<file path="src/rtl/flag_alloc_ctrl.sv">
// flag_alloc_ctrl: read-modify-write controller in front of the 3-read-port
// valid-flag memory of the hash table. Takes one insert/delete request at a
// time, reads the three candidate bucket masks, sets or clears one slot, writes
// the new mask back and strobes a one-cycle response.
// Optional feature: define FLAG_ALLOC_COUNT_EN to add the occupancy_o counter.
module flag_alloc_ctrl #(
    parameter int  SIZE        = 10,
    parameter int  BUCKET_SIZE = 4,
    localparam int SLOT_W      = (BUCKET_SIZE > 1) ? $clog2(BUCKET_SIZE) : 1
) (
    input  logic                   clk,
    input  logic                   reset,
    input  logic                   req_valid_i,
    output logic                   req_ready_o,
    input  logic                   req_op_i,
    input  logic [SIZE-1:0]        req_adr_0_i,
    input  logic [SIZE-1:0]        req_adr_1_i,
    input  logic [SIZE-1:0]        req_adr_2_i,
    input  logic [1:0]             req_sel_i,
    input  logic [SLOT_W-1:0]      req_slot_i,
    output logic                   resp_valid_o,
    output logic                   resp_ok_o,
    output logic [1:0]             resp_sel_o,
    output logic [SLOT_W-1:0]      resp_slot_o,
    output logic                   flag_ready_o,
    output logic [SIZE-1:0]        flag_read_adr_0_o,
    output logic [SIZE-1:0]        flag_read_adr_1_o,
    output logic [SIZE-1:0]        flag_read_adr_2_o,
    output logic [SIZE-1:0]        flag_write_adr_o,
    output logic                   flag_write_en_o,
    output logic [BUCKET_SIZE-1:0] flag_write_is_valid_o,
    input  logic [BUCKET_SIZE-1:0] flag_in_0_i,
    input  logic [BUCKET_SIZE-1:0] flag_in_1_i,
    input  logic [BUCKET_SIZE-1:0] flag_in_2_i
`ifdef FLAG_ALLOC_COUNT_EN
    ,
    output logic [SIZE+$clog2(BUCKET_SIZE+1)-1:0] occupancy_o
`endif
);

    typedef enum logic [1:0] {ST_IDLE, ST_READ, ST_EVAL, ST_RESP} state_t;

    state_t state, state_nxt, state_eff;

    // Request fields latched at accept, response fields latched at end of EVAL
    logic                   op_p0;
    logic [SIZE-1:0]        adr_p0 [3];
    logic [1:0]             sel_p0;
    logic [SLOT_W-1:0]      slot_p0;
    logic                   ok_p1;
    logic [1:0]             sel_p1;
    logic [SLOT_W-1:0]      slot_p1;

    logic [BUCKET_SIZE-1:0] cand_mask [3];
    logic [BUCKET_SIZE-1:0] hit_mask;
    logic [SIZE-1:0]        hit_adr;
    logic                   ev_ok;
    logic [1:0]             ev_sel;
    logic [SLOT_W-1:0]      ev_slot;
    logic [SIZE-1:0]        ev_adr;
    logic [BUCKET_SIZE-1:0] ev_mask;

    // Lowest-index clear bit of a mask (only meaningful when mask is not full)
    function automatic logic [SLOT_W-1:0] first_free_slot(input logic [BUCKET_SIZE-1:0] m);
        logic [SLOT_W-1:0] r;
        r = '0;
        for (int s = BUCKET_SIZE - 1; s >= 0; s--) begin
            if (!m[s]) r = SLOT_W'(s);
        end
        return r;
    endfunction

    // One-hot of a slot; an out-of-range slot shifts out to all zeros
    function automatic logic [BUCKET_SIZE-1:0] slot_onehot(input logic [SLOT_W-1:0] s);
        return BUCKET_SIZE'(1) << s;
    endfunction

    assign cand_mask[0] = flag_in_0_i;
    assign cand_mask[1] = flag_in_1_i;
    assign cand_mask[2] = flag_in_2_i;

    // Reset forces the decoded outputs to their idle values in the same cycle,
    // so a request caught mid-flight issues neither a write nor a response.
    assign state_eff = reset ? ST_IDLE : state;

    // State register
    always_ff @(posedge clk) begin
        if (reset) state <= ST_IDLE;
        else       state <= state_nxt;
    end

    // Next-state logic: only leaving IDLE depends on an input
    always_comb begin
        state_nxt = state;
        case (state)
            ST_IDLE: if (req_valid_i) state_nxt = ST_READ;
            ST_READ: state_nxt = ST_EVAL;
            ST_EVAL: state_nxt = ST_RESP;
            ST_RESP: state_nxt = ST_IDLE;
            default: state_nxt = ST_IDLE;
        endcase
    end

    // Stage p0: capture the request on accept
    always_ff @(posedge clk) begin
        if (state == ST_IDLE && req_valid_i) begin
            op_p0     <= req_op_i;
            adr_p0[0] <= req_adr_0_i;
            adr_p0[1] <= req_adr_1_i;
            adr_p0[2] <= req_adr_2_i;
            sel_p0    <= req_sel_i;
            slot_p0   <= req_slot_i;
        end
    end

    // Decide which slot to set or clear from the masks returned by the memory
    always_comb begin
        ev_ok    = 1'b0;
        ev_sel   = '0;
        ev_slot  = '0;
        ev_adr   = '0;
        ev_mask  = '0;
        hit_mask = '0;
        hit_adr  = '0;
        if (!op_p0) begin
            // Walk from lowest priority upward so candidate 0 wins ties
            for (int k = 2; k >= 0; k--) begin
                if (!(&cand_mask[k])) begin
                    ev_ok   = 1'b1;
                    ev_sel  = 2'(k);
                    ev_slot = first_free_slot(cand_mask[k]);
                    ev_adr  = adr_p0[k];
                    ev_mask = cand_mask[k] | slot_onehot(first_free_slot(cand_mask[k]));
                end
            end
        end else begin
            case (sel_p0)
                2'd0: begin hit_mask = cand_mask[0]; hit_adr = adr_p0[0]; end
                2'd1: begin hit_mask = cand_mask[1]; hit_adr = adr_p0[1]; end
                2'd2: begin hit_mask = cand_mask[2]; hit_adr = adr_p0[2]; end
                default: begin hit_mask = '0; hit_adr = '0; end
            endcase
            if (|(hit_mask & slot_onehot(slot_p0))) begin
                ev_ok   = 1'b1;
                ev_sel  = sel_p0;
                ev_slot = slot_p0;
                ev_adr  = hit_adr;
                ev_mask = hit_mask & ~slot_onehot(slot_p0);
            end
        end
    end

    // Stage p1: hold the result for the RESP cycle
    always_ff @(posedge clk) begin
        if (state == ST_EVAL) begin
            ok_p1   <= ev_ok;
            sel_p1  <= ev_sel;
            slot_p1 <= ev_slot;
        end
    end

    // Output decode from the (reset-qualified) state
    always_comb begin
        req_ready_o           = 1'b0;
        resp_valid_o          = 1'b0;
        resp_ok_o             = 1'b0;
        resp_sel_o            = '0;
        resp_slot_o           = '0;
        flag_ready_o          = 1'b0;
        flag_read_adr_0_o     = '0;
        flag_read_adr_1_o     = '0;
        flag_read_adr_2_o     = '0;
        flag_write_en_o       = 1'b0;
        flag_write_adr_o      = '0;
        flag_write_is_valid_o = '0;
        case (state_eff)
            ST_IDLE: req_ready_o = 1'b1;
            ST_READ: begin
                flag_ready_o      = 1'b1;
                flag_read_adr_0_o = adr_p0[0];
                flag_read_adr_1_o = adr_p0[1];
                flag_read_adr_2_o = adr_p0[2];
            end
            ST_EVAL: begin
                flag_ready_o      = 1'b1;
                flag_read_adr_0_o = adr_p0[0];
                flag_read_adr_1_o = adr_p0[1];
                flag_read_adr_2_o = adr_p0[2];
                if (ev_ok) begin
                    flag_write_en_o       = 1'b1;
                    flag_write_adr_o      = ev_adr;
                    flag_write_is_valid_o = ev_mask;
                end
            end
            ST_RESP: begin
                resp_valid_o = 1'b1;
                resp_ok_o    = ok_p1;
                resp_sel_o   = sel_p1;
                resp_slot_o  = slot_p1;
            end
            default: req_ready_o = 1'b0;
        endcase
    end

`ifdef FLAG_ALLOC_COUNT_EN
    localparam int OCC_W = SIZE + $clog2(BUCKET_SIZE + 1);

    logic [OCC_W-1:0] occ_q;

    // Saturating up/down step of the occupancy count
    function automatic logic [OCC_W-1:0] occ_step(input logic [OCC_W-1:0] c,
                                                  input logic inc, input logic dec);
        if (inc && !(&c))       return c + OCC_W'(1);
        if (dec && (c != '0))   return c - OCC_W'(1);
        return c;
    endfunction

    // Occupancy counter, stepped at the end of EVAL on a successful operation
    always_ff @(posedge clk) begin
        if (reset)                  occ_q <= '0;
        else if (state == ST_EVAL)  occ_q <= occ_step(occ_q, ev_ok & ~op_p0, ev_ok & op_p0);
    end

    assign occupancy_o = occ_q;
`endif

endmodule

</file>
<file path="config.mk">
export PLATFORM = ihp-sg13g2
export DESIGN_NAME = flag_alloc_ctrl
export DESIGN_NICKNAME = d
export VERILOG_FILES = /design/src/rtl/flag_alloc_ctrl.sv
export SDC_FILE = /design/constraint.sdc
export NUM_CORES = 1
export LEC_CHECK = 0
export BUFFER_PORTS_ARGS = -buffer_cell sg13g2_buf_2
export CAP_MARGIN = 40
export CORE_ASPECT_RATIO = 1.5
export CORE_UTILIZATION = 56
export CTS_CLUSTER_SIZE = 8
export DETAILED_ROUTE_END_ITERATION = 16
export PLACE_DENSITY = 0.88
export SLEW_MARGIN = 20
export SYNTH_ARGS = -nofsm -noshare
export SYNTH_HDL_FRONTEND = slang
export SYNTH_SLANG_ARGS = --single-unit
</file>
<file path="constraint.sdc">
create_clock -name clk -period 2.8 [get_ports clk]
set_input_delay 0.28 -clock clk [delete_from_list [all_inputs] [get_ports clk]]
set_output_delay 0.28 -clock clk [all_outputs]
set_load 0.05 [all_outputs]
</file>
# Yosys cells after proc, flatten, opt, wreduce, memory -nomap -nowiden
# Memories as Yosys holds them, arrays and structs flattened.
# Cells that the tools add are included.
# W data, S select, Z words.
# op_classes
n_eq_ne	9
shift	4
muxes	66
bitwise_logic	6
n_reduce_logical	9
# op_table
cell	count
$mux W10	10
$mux W2	32
$mux W4	8
$pmux W10 S3	1
$shl A1 B2 Y4 const A	4
$mux W1	13
$or A4 B4 Y4	3
$pmux W4 S3	1
$reduce_and A4 Y1	3
$eq A2 B2 Y1 const B	5
$and A4 B4 Y4	2
$pmux W2 S4	1
$eq A2 B1 Y1 const B	3
$logic_not A2 Y1	3
$not A4 Y4	1
$reduce_or A4 Y1	1
$ne A2 B2 Y1 const B	1
$reduce_or A2 Y1	1
$logic_and A1 B1 Y1	1
# totals
ff_bits	12
ram_bits	30
inputBits	50
output_inout_bits	53
wordCells	102
mem_count	1
# memory_table
name	depth	word_bits	read_ports	rd_ports_with_merged_regs	write_ports	line	text
adr_p0	3	10	3	0	3	47	logic [SIZE-1:0] adr_p0 [3];

# Depth between registers and ports, before layout
# Gate-level depths: netlist of the first run.
# logic_depth
depth_word	14
mapped_depth	9
mapped_depth_nobuf	6

# Worst setup path before layout of the first run
# OpenSTA, ideal clock, no wires.
# synth_path
path_kind	input-to-output
from	in flag_in_0_i[1]
to	out flag_write_adr_o[0]
t_arrival_ps	1432
t_required_ps	2520
setup_slack_ps	1088
path_stages	8
path_buffers	2
cell_sequence	buf_2 > mux2_2 > a221oi_1 > or4_1 > nand2_2 > a21oi_2 > buf_8 > o21ai_1
# synth_between
elab_chain_len	8
elab_cells_between_ends	13
cone_classes	10 x mux; 1 x bitwise; 2 x reduce/logical
# synth_rtl
element	line	text
start, declared	32	input logic [BUCKET_SIZE-1:0] flag_in_0_i,
$pmux W4 S3	137	case (sel_p0)
$mux W4	125	if (!op_p0) begin
$and A4 B4 Y4	143	if (|(hit_mask & slot_onehot(slot_p0))) begin
$reduce_or A4 Y1	143	
$mux W10 or $mux W1 (tied branches)	143	
$mux W10 or $mux W1 (tied branches)	125	
$mux W10 *	189	if (ev_ok) begin
$mux W10 *	176	case (state_eff)
end, declared	29	output logic [SIZE-1:0] flag_write_adr_o,
# Every way passes the cells marked *; elsewhere a longest branch is shown, timed or not. The select of a mux whose other input is x is not followed.

# Worst setup path after layout of the first run
# layout_path
from	reg sel_p0[1]
to	out flag_write_adr_o[5]
# layout_between
elab_chain_len	9
elab_cells_between_ends	14
cone_classes	2 x eq/ne; 9 x mux; 1 x bitwise; 2 x reduce/logical
# layout_rtl
element	line	text
start, declared	48	logic [1:0] sel_p0;
start signal, assigned	111	sel_p0 <= req_sel_i;
$eq A2 B2 Y1, or another cell as far along	137	
$pmux W4 S3	137	
$mux W4	125	
$and A4 B4 Y4	143	
$reduce_or A4 Y1	143	
$mux W10 or $mux W1 (tied branches)	143	
$mux W10 or $mux W1 (tied branches)	125	
$mux W10 *	189	
$mux W10 *	176	
# Marked as above.

==> run_results.csv, run 1 <==
group,metric,value,unit
run_status,status,"finished clean",
routing,drt-wirelength-per-cell,26.1,um
setup_path,required,2.52,ns
clock_tree,cts_resized,0,
placement,hpwlAfterDp,9770,um
worst_hold_path,hp-start,"reset",
die,dieArea,0.0164,mm2
synth,synth_cell_types,30,
global_routing,antenna_found_initial,0,
routing,first_iter_violations,162,
clock_tree,htreeDepth,3,
clock_tree,cts_buffer_depth,2,
timing,slew_headroom,0.862,
synth,yosysSeqAreaShare,0.429,
setup_path,startpoint,"sel_p0[1]",
synth,syn_area,0.00480,mm2
global_routing,grt-ovfl-total,0,
die,die_x,111,um
timing,hold_violations,0,
die,core-area,0.00821,mm2
placement,io_buffers,102,
finish,syn2layout_area_growth,28.0,%
timing,setup_viol,0,
timing,max_slew.worst_pin.slew,0.346,ns
synth,yosys_warnings,2,
synth,avgSynthCellArea,16.3,um2
timing,rsz0062_at_grt,"false",
finish,antenna_cells,0,
global_routing,grt_pass1_vias,2632,
clock_tree,cts_made_buffers,9,
finish,nNetsFinal,500,
global_routing,grt_max_degree,9,
routing,drt_wl_total,11900,um
placement,post_dp_cell_area,0.00598,mm2
synth,synthCells,294,
setup_path,critPathArrivalTime,1.93,ns
finish,fillCellCount,373,
placement,place_ws,0.742,ns
timing,fin_ws,0.586,ns
die,start_util,0.585,
clock_tree,clk_pin_slew,0.04,ns
routing,drt_pass1_iterations,4,
die,die_h,148,um
timing,drv_slew,0,
power_and_ir_drop,power_leakage,0.167,uW
die,taps,0,
setup_path,critPathKind,"flop to output port",
placement,placed_cells,439,
routing,vias,2702,
timing,finalCritPeriodShare,0.791,
setup_path,crit_path_end_kind,"output port",
finish,finalNonFillerCells,454,
die,io_pins,103,
job,max-cap-violations,0,
timing,skew,0.00579,ns
clock_tree,clk-insertion-delay-late,0.23,ns
timing,min_period,2.21,ns
routing,routed_via_density,5.95,
timing,tns,0,ns
clock_tree,cts_setup_buffers,0,
synth,synth_seq_cells,42,
finish,fin_area,0.00615,mm2
global_routing,grt_pass1_wl,17900,um
clock_tree,ctsHoldBuffers,0,
routing,ant_nets,0,
setup_path,startpoint_type,"flop",
setup_path,r2r_start,"sel_p0[1]",
timing,fmax,0.452,GHz
placement,place_congestion,0.537,
routing,drc,0,
clock_tree,clkSinkCount,42,
timing,drv_fanout,0,
clock_tree,cts_tree,"done",
power_and_ir_drop,power.density,273,mW/mm2
setup_path,cp_max_fo,8,
power_and_ir_drop,peakVddDrop,0.00273,V
finish,utilization,0.749,
worst_hold_path,hp-class,"input pin to flop",
finish,layout-drive-gt1-share,0.273,
global_routing,grtUsageTotal,0.101,
die,rows,29,
clock_tree,clockRootBuffer,"buf_4",
==> cell type report <==
cell class / instances / area [um2] / share of cell area
Clock buffer: 9 / 131 / 0.0213
Timing Repair Buffer: 120 / 1060 / 0.172
Sequential cell: 42 / 2060 / 0.335
Tie cell: 42 / 305 / 0.0496
Inverter: 9 / 49.0 / 0.00797
Multi-Input combinational cell: 226 / 2510 / 0.409
Clock inverter: 6 / 32.7 / 0.00531
==> through the flow <==
stage	power [uW]	hold slack, ns
2_1_floorplan	1300	0.261
3_5_place_dp	1420	0.289
5_1_grt	1750	0.202
3_3_place_gp	1410	0.279
6_report	1680	0.223
4_1_cts	1680	0.212
==> layout by cell type, fill, tap and decap left out <==
| cell type | count |
|---|---|
| a21oi_1 | 13 |
| a21oi_2 | 3 |
| a221oi_1 | 15 |
| a22oi_1 | 19 |
| and2_1 | 35 |
| buf_1 | 17 |
| buf_2 | 103 |
| buf_4 | 9 |
| dfrbpq_1 | 42 |
| inv_1 | 15 |
| mux2_1 | 36 |
| mux2_2 | 4 |
| nand2_1 | 21 |
| nand2_2 | 1 |
| nand2b_1 | 6 |
| nand3_1 | 6 |
| nand4_1 | 4 |
| nor2_1 | 25 |
| nor2b_1 | 3 |
| nor2b_2 | 1 |
| nor3_1 | 5 |
| o21ai_1 | 20 |
| or2_1 | 3 |
| or3_1 | 1 |
| or3_2 | 2 |
| or4_1 | 1 |
| or4_2 | 1 |
| tiehi | 42 |
| xnor2_1 | 1 |
==> registers in the layout (all words and copies together) (netlist names) <==
register  cells
adr_p0       30
sel_p0        2
sel_p1        2
slot_p0       2
slot_p1       2
state         2
ok_p1         1
op_p0         1
==> cells by family after synthesis <==
| group | after synthesis | share of synthesized area |
|---|---|---|
| other | 1 | 0.00151 |
| buffers and inverters | 25 | 0.0461 |
| AND/OR/NAND/NOR | 115 | 0.208 |
| XOR/XNOR | 1 | 0.00302 |
| AO/OA/AOI/OAI | 70 | 0.160 |
| multiplexers | 40 | 0.153 |
| flip-flops | 42 | 0.429 |
==> per-layer routing <==
| metal | global-route usage | wire length (um) |
|---|---|---|
| Metal2 | 0.303 | 6830 |
| Metal3 | 0.121 | 4180 |
| Metal4 | 0.00800 | 842 |
| Metal5 | 0 | 0 |
==> cells in the mapped netlist <==
| cell type | number | area [um2] |
|---|---|---|
| nand2_2 | 1 | 10.9 |
| or2_1 | 3 | 27.2 |
| or3_2 | 2 | 29.0 |
| nand2_1 | 21 | 152 |
| a22oi_1 | 19 | 206 |
| or4_2 | 1 | 16.3 |
| buf_2 | 1 | 9.07 |
| nand3_1 | 6 | 54.4 |
| a221oi_1 | 15 | 218 |
| a21oi_1 | 13 | 118 |
| mux2_2 | 4 | 79.8 |
| buf_1 | 13 | 94.3 |
| tiehi | 1 | 7.26 |
| and2_1 | 35 | 318 |
| buf_16 | 1 | 45.4 |
| dfrbpq_1 | 42 | 2060 |
| mux2_1 | 36 | 653 |
| nor2b_1 | 3 | 27.2 |
| nand2b_1 | 6 | 54.4 |
| nor2_1 | 25 | 181 |
| or4_1 | 1 | 14.5 |
| a21oi_2 | 3 | 43.5 |
| nand4_1 | 4 | 43.5 |
| or3_1 | 1 | 12.7 |
| o21ai_1 | 20 | 181 |
| xnor2_1 | 1 | 14.5 |
| nor2b_2 | 1 | 12.7 |
| inv_1 | 9 | 49.0 |
| buf_8 | 1 | 23.6 |
| nor3_1 | 5 | 45.4 |
==> report_power, final <==
part	switching (uW)	internal, uW
Combinational	210	164
Sequential	85.1	957
Clock	138	125
==> path summary, 6_finish.rpt <==
check / endpoint / slack [ns] / cells past startpoint
worst min-delay path: state[1] / 0.22 / 2
worst max register to register: sel_p1[1] / 1.39 / 6
worst min register to register: sel_p1[1] / 0.30 / 2
worst max-delay path: flag_write_adr_o[5] / 0.59 / 8
==> critical path, cell delays in order, from the launching register on <==
cell and delay [ns]:
dfrbpq_1 0.33, mux2_1 0.23, a221oi_1 0.21, or4_2 0.18, nand2_2 0.13, a21oi_2 0.14
buf_1 0.20, o21ai_1 0.13, buf_2 0.16
Power figures use the tool's default switching activity.
==> run 2: changes to the inputs <==
CORE_UTILIZATION = 47   (was 56)
PLACE_DENSITY = 0.78   (was 0.88)
clock period = 1.9 ns   (was 2.8 ns; I/O delays follow)
==> run 2 against run 1 <==
Sequential cell count did not move. Setup slack got worse by 0.56 ns. Clock skew barely moved. Final area rose by 4.2%. First-iteration DRC count fell by 7.4%. Cell count rose by 4.4%. Power rose by 50%. Non-clock buffer count rose by 20. Combinational power rose by 59%.
==> run_results.csv, run 2 (synthesis gave the netlist of run 1 again) <==
group,metric,value,unit
die,dieArea,0.0187,mm2
die,die_x,118,um
die,io_pins,103,
clock_tree,clk-insertion-delay-late,0.23,ns
routing,first_iter_violations,150,
finish,regMostFlops,"adr_p0",
setup_path,critPathArrivalTime,1.68,ns
setup_path,critPathKind,"flop to output port",
die,core-area,0.00993,mm2
power_and_ir_drop,power_leakage,0.257,uW
global_routing,antenna_found_initial,0,
setup_path,crit_family,"simple AND/OR/NAND/NOR gates",
timing,drv_slew,0,
finish,largest_register_ff_count,30,
timing,min_period,1.87,ns
timing,rsz0062_at_grt,"true",
die,taps,0,
finish,fillCellCount,533,
clock_tree,cts_buffer_depth,2,
setup_path,startpoint_type,"flop",
timing,max_slew.worst_pin.slew,0.307,ns
setup_path,crit_slowest_cell,"or4_2",
setup_path,crit_path_cell_trace,"buf_1 > nor2b_2 > a221oi_1 > or4_2 > nand2_2 > a21oi_2 > buf_2 > o21ai_1 > buf_4",
run_status,status,"finished clean",
power_and_ir_drop,power.density,393,mW/mm2
placement,place_congestion,0.539,
finish,final_cell_mix,"buf_2, tiehi, dfrbpq_1, mux2_1, and2_1",
setup_path,cp_max_fo,7,
finish,antenna_cells,0,
die,die_h,159,um
routing,routed_via_density,5.79,
job,max-cap-violations,0,
finish,layout-drive-gt1-share,0.289,
clock_tree,clk_pin_slew,0.05,ns
global_routing,grt_pass1_wl,18100,um
die,start_util,0.484,
setup_path,cp.buffers_inverters,3,
timing,hold_violations,0,
die,rows,32,
routing,drt-wirelength-per-cell,26.1,um
finish,nNetsFinal,520,
global_routing,grtUsageTotal,0.0883,
global_routing,grt-ovfl-total,0,
clock_tree,ctsHoldBuffers,0,
finish,syn2layout_area_growth,33.4,%
clock_tree,clockRootBuffer,"buf_4",
global_routing,grt_max_degree,9,
finish,finalNonFillerCells,474,
clock_tree,htreeDepth,3,
placement,placed_cells,442,
setup_path,crit_path_end_kind,"output port",
setup_path,required,1.71,ns
timing,fmax,0.535,GHz
timing,drv_fanout,0,
global_routing,grt_pass1_vias,2589,
routing,vias,2744,
worst_hold_path,hp-class,"input pin to flop",
timing,setup_viol,0,
timing,skew,0.00547,ns
routing,drt_wl_total,12400,um
routing,drt_pass1_iterations,4,
finish,final_common_cell,"buf_2",
clock_tree,cts_tree,"done",
placement,hpwlAfterDp,9890,um
power_and_ir_drop,peakVddDrop,0.00523,V
clock_tree,cts_made_buffers,9,
routing,ant_nets,0,
clock_tree,clkSinkCount,42,
routing,drc,0,
timing,holdWs,0.153,ns
timing,finalCritPeriodShare,0.984,
placement,io_buffers,102,
timing,slew_headroom,0.878,
setup_path,cpPeakStageDelay,0.29,ns
-- run 2: cell types whose count changed in the layout (fill, tap and decap cells not counted), sizes merged --
cell / before / now
buf: 129 / 149
-- run 2: worst paths after layout --
check | start | end | slack (ns) | cells past startpoint
worst max register to register | sel_p0[1] | ok_p1 | 0.54 | 8
worst min register to register | sel_p1[0] | sel_p1[0] | 0.29 | 2
worst max-delay path | sel_p0[1] | flag_write_adr_o[1] | 0.03 | 9
worst min-delay path | req_op_i | op_p0 | 0.15 | 2
-- run 2: where the power goes --
group          switching, uW  internal (uW)
Sequential               118           1410
Clock                    211            184
Combinational            324            269
Total                    653           1870
-- run 2: what timing repair did --
item                                    in CTS  in global routing
endpoints found under the setup margin       8                 38
resized for setup                            5                 18
pin swaps                                    3                 11
setup buffers                                4                 13
-- run 2: area by class of cell --
class,instances,area (um2),area share
clock inverter,6,32.7,0.00510
sequential,42,2060,0.322
timing repair buffer,140,1300,0.203
clock buffer,9,131,0.0204
inverter,9,50.8,0.00793
multi-input combinational,226,2520,0.394
tie,42,305,0.0476
-- run 2: per-stage QoR --
stage	worst slack (ns)	util	area (um2)	TNS [ns]	power, uW
floorplan	0.282	-	5100	0	1920
global placement	0.213	0.606	6020	0	2080
detailed placement	0.135	0.606	6020	0	2090
CTS	0.0130	0.627	6220	0	2500
global route	-0.0696	0.645	6410	-0.504	2630
finish	0.0310	0.645	6410	0	2520
-- run 2: layer usage --
layer | share of wire | global-route usage | routed length [um]
Metal5 | 0.0020 | 0 | 25
Metal3 | 0.35 | 0.106 | 4390
Metal2 | 0.58 | 0.267 | 7180
Metal4 | 0.064 | 0 | 792
==> run 3: changes to the inputs <==
CORE_UTILIZATION = 48   (was 47)
CTS_BUF_LIST = sg13g2_buf_8   (was default)
PLACE_DENSITY = 0.8   (was 0.78)
==> run 3 against run 2 <==
Worst hold slack improved by 0.045 ns. Setup slack improved by 0.084 ns. Global-route usage barely moved. Sequential cell count did not move. Cell count fell by 2.1%. Routed wire length fell by 4.6%. Die area fell by 1.5%. Power rose by 7.2%. Via count fell by 3.3%. Clock power rose by 51%. Combinational power fell by 4.9%. Critical path type unchanged. Highest routed layer is now Metal4.
==> run_results.csv, run 3 (synthesis gave the netlist of run 1 again) <==
group,metric,value,unit
run_status,status,"finished clean",
die,core-area,0.00981,mm2
global_routing,grt-ovfl-total,0,
timing,max_slew.worst_pin.slew,0.314,ns
clock_tree,cts_made_buffers,9,
power_and_ir_drop,seq_power_share,0.570,
timing,drv_fanout,0,
power_and_ir_drop,switching_share,0.248,
clock_tree,clkSinkCount,42,
power_and_ir_drop,comb_power_share,0.209,
timing,hold_violations,0,
setup_path,startpoint,"sel_p0[1]",
power_and_ir_drop,internal-power,2030,uW
worst_hold_path,hp-class,"input pin to flop",
finish,nNetsFinal,510,
setup_path,required,1.71,ns
timing,slew_headroom,0.875,
timing,fmax,0.560,GHz
clock_tree,clk-insertion-delay-late,0.17,ns
routing,drt-wirelength-per-cell,25.5,um
power_and_ir_drop,power.density,425,mW/mm2
clock_tree,ctsHoldBuffers,0,
setup_path,cp_max_fo,8,
die,taps,0,
power_and_ir_drop,p_switching,669,uW
power_and_ir_drop,peakVddDrop,0.00724,V
timing,tns,0,ns
finish,layout-drive-gt1-share,0.284,
finish,utilization,0.648,
timing,holdWs,0.198,ns
die,die_h,157,um
global_routing,grtUsageTotal,0.0886,
power_and_ir_drop,power_frac_clock,0.220,
placement,hpwlAfterDp,9750,um
routing,drc,0,
clock_tree,clk_pin_slew,0.03,ns
routing,drt_wl_total,11800,um
routing,metal4_length,591,um
die,dieArea,0.0184,mm2
setup_path,r2r_start,"sel_p0[1]",
finish,final_common_cell,"buf_2",
routing,metal2Wirelength,6900,um
clock_tree,clockRootBuffer,"buf_8",
job,max-cap-violations,0,
clock_tree,htreeDepth,3,
placement,place_congestion,0.562,
die,start_util,0.489,
timing,min_period,1.79,ns
finish,regMostFlops,"adr_p0",
clock_tree,cts_buffer_depth,2,
finish,finalNonFillerCells,464,
routing,detailroute.wirelength.metal3,4330,um
clock_tree,cts_tree,"done",
routing,vias,2653,
global_routing,antenna_found_initial,0,
routing,ant_nets,0,
placement,io_buffers,102,
die,io_pins,103,
timing,drv_slew,0,
global_routing,grt_max_degree,9,
routing,first_iter_violations,132,
setup_path,crit_path_end_kind,"output port",
setup_path,startpoint_type,"flop",
finish,syn2layout_area_growth,32.4,%
timing,setup_viol,0,
global_routing,grt_pass1_wl,17800,um
finish,largest_register_ff_count,30,
power_and_ir_drop,power,2700,uW
timing,finalCritPeriodShare,0.939,
finish,final_cell_mix,"buf_2, tiehi, dfrbpq_1, mux2_1, and2_1",
die,die_x,117,um
placement,placed_cells,444,
timing,rsz0062_at_grt,"false",
finish,fillCellCount,540,
routing,routed_via_density,5.72,
finish,antenna_cells,0,
setup_path,critPathArrivalTime,1.60,ns
routing,drt_pass1_iterations,4,
power_and_ir_drop,power_leakage,0.250,uW
worst_hold_path,hp-start,"reset",
die,rows,32,
setup_path,critPathKind,"flop to output port",
timing,skew,0.00383,ns
global_routing,grt_pass1_vias,2643,
-- run 3: cell count changes in the layout (fill, tap and decap cells not counted), sizes merged --
cell	previous run	this run
buf	149	139
-- run 3: stage by stage --
step	instance area, um2	setup slack, ns
global route	6360	0.00891
global placement	6050	0.209
detailed placement	6050	0.157
CTS	6330	0.0219
floorplan	5100	0.282
finish	6360	0.115
-- run 3: path summary, 6_finish.rpt --
check                                           end  cells past startpoint  slack [ns]
worst min-delay path                       state[1]                      2        0.20
worst max register to register                ok_p1                      7        0.59
worst min register to register                ok_p1                      2        0.29
worst max-delay path            flag_write_adr_o[8]                      8        0.11
-- run 3: layer usage --
layer | global-route usage | share of wire
Metal5 | 0 | 0
Metal2 | 0.265 | 0.58
Metal4 | 0.00135 | 0.050
Metal3 | 0.112 | 0.37
-- run 3: power by group through the flow --
stage               clock [uW]  sequential, uW  combinational (uW)
finish                     595            1540                 564
global route               642            1560                 612
CTS                        602            1540                 558
detailed placement           0            1550                 549
global placement             0            1540                 541
floorplan                    0            1490                 427
-- run 3: worst max-delay path: stages (launching register included) --
cell      delay [ns]
dfrbpq_2        0.24
mux2_2          0.21
a221oi_1        0.17
or3_1           0.14
a21oi_2         0.07
buf_2           0.13
a221oi_1        0.22
o21ai_1         0.09
buf_2           0.15
-- run 3: repair_timing --
| item | 4_1_cts | 5_1_grt |
|---|---|---|
| pin swaps | 1 | 5 |
| endpoints found under the hold margin | 0 | 0 |
| setup buffers | 3 | 2 |
| endpoints found under the setup margin | 5 | 10 |
| gates resized for setup | 1 | 5 |
-- run 3: final cells by class --
type | instances | area [um2] | share of cell area
clock buffer | 9 | 212 | 0.0334
clock inverter | 6 | 32.7 | 0.00514
inverter | 9 | 49.0 | 0.00771
multi-input combinational | 226 | 2510 | 0.396
sequential | 42 | 2060 | 0.324
tie | 42 | 305 | 0.0480
timing repair buffer | 130 | 1180 | 0.186
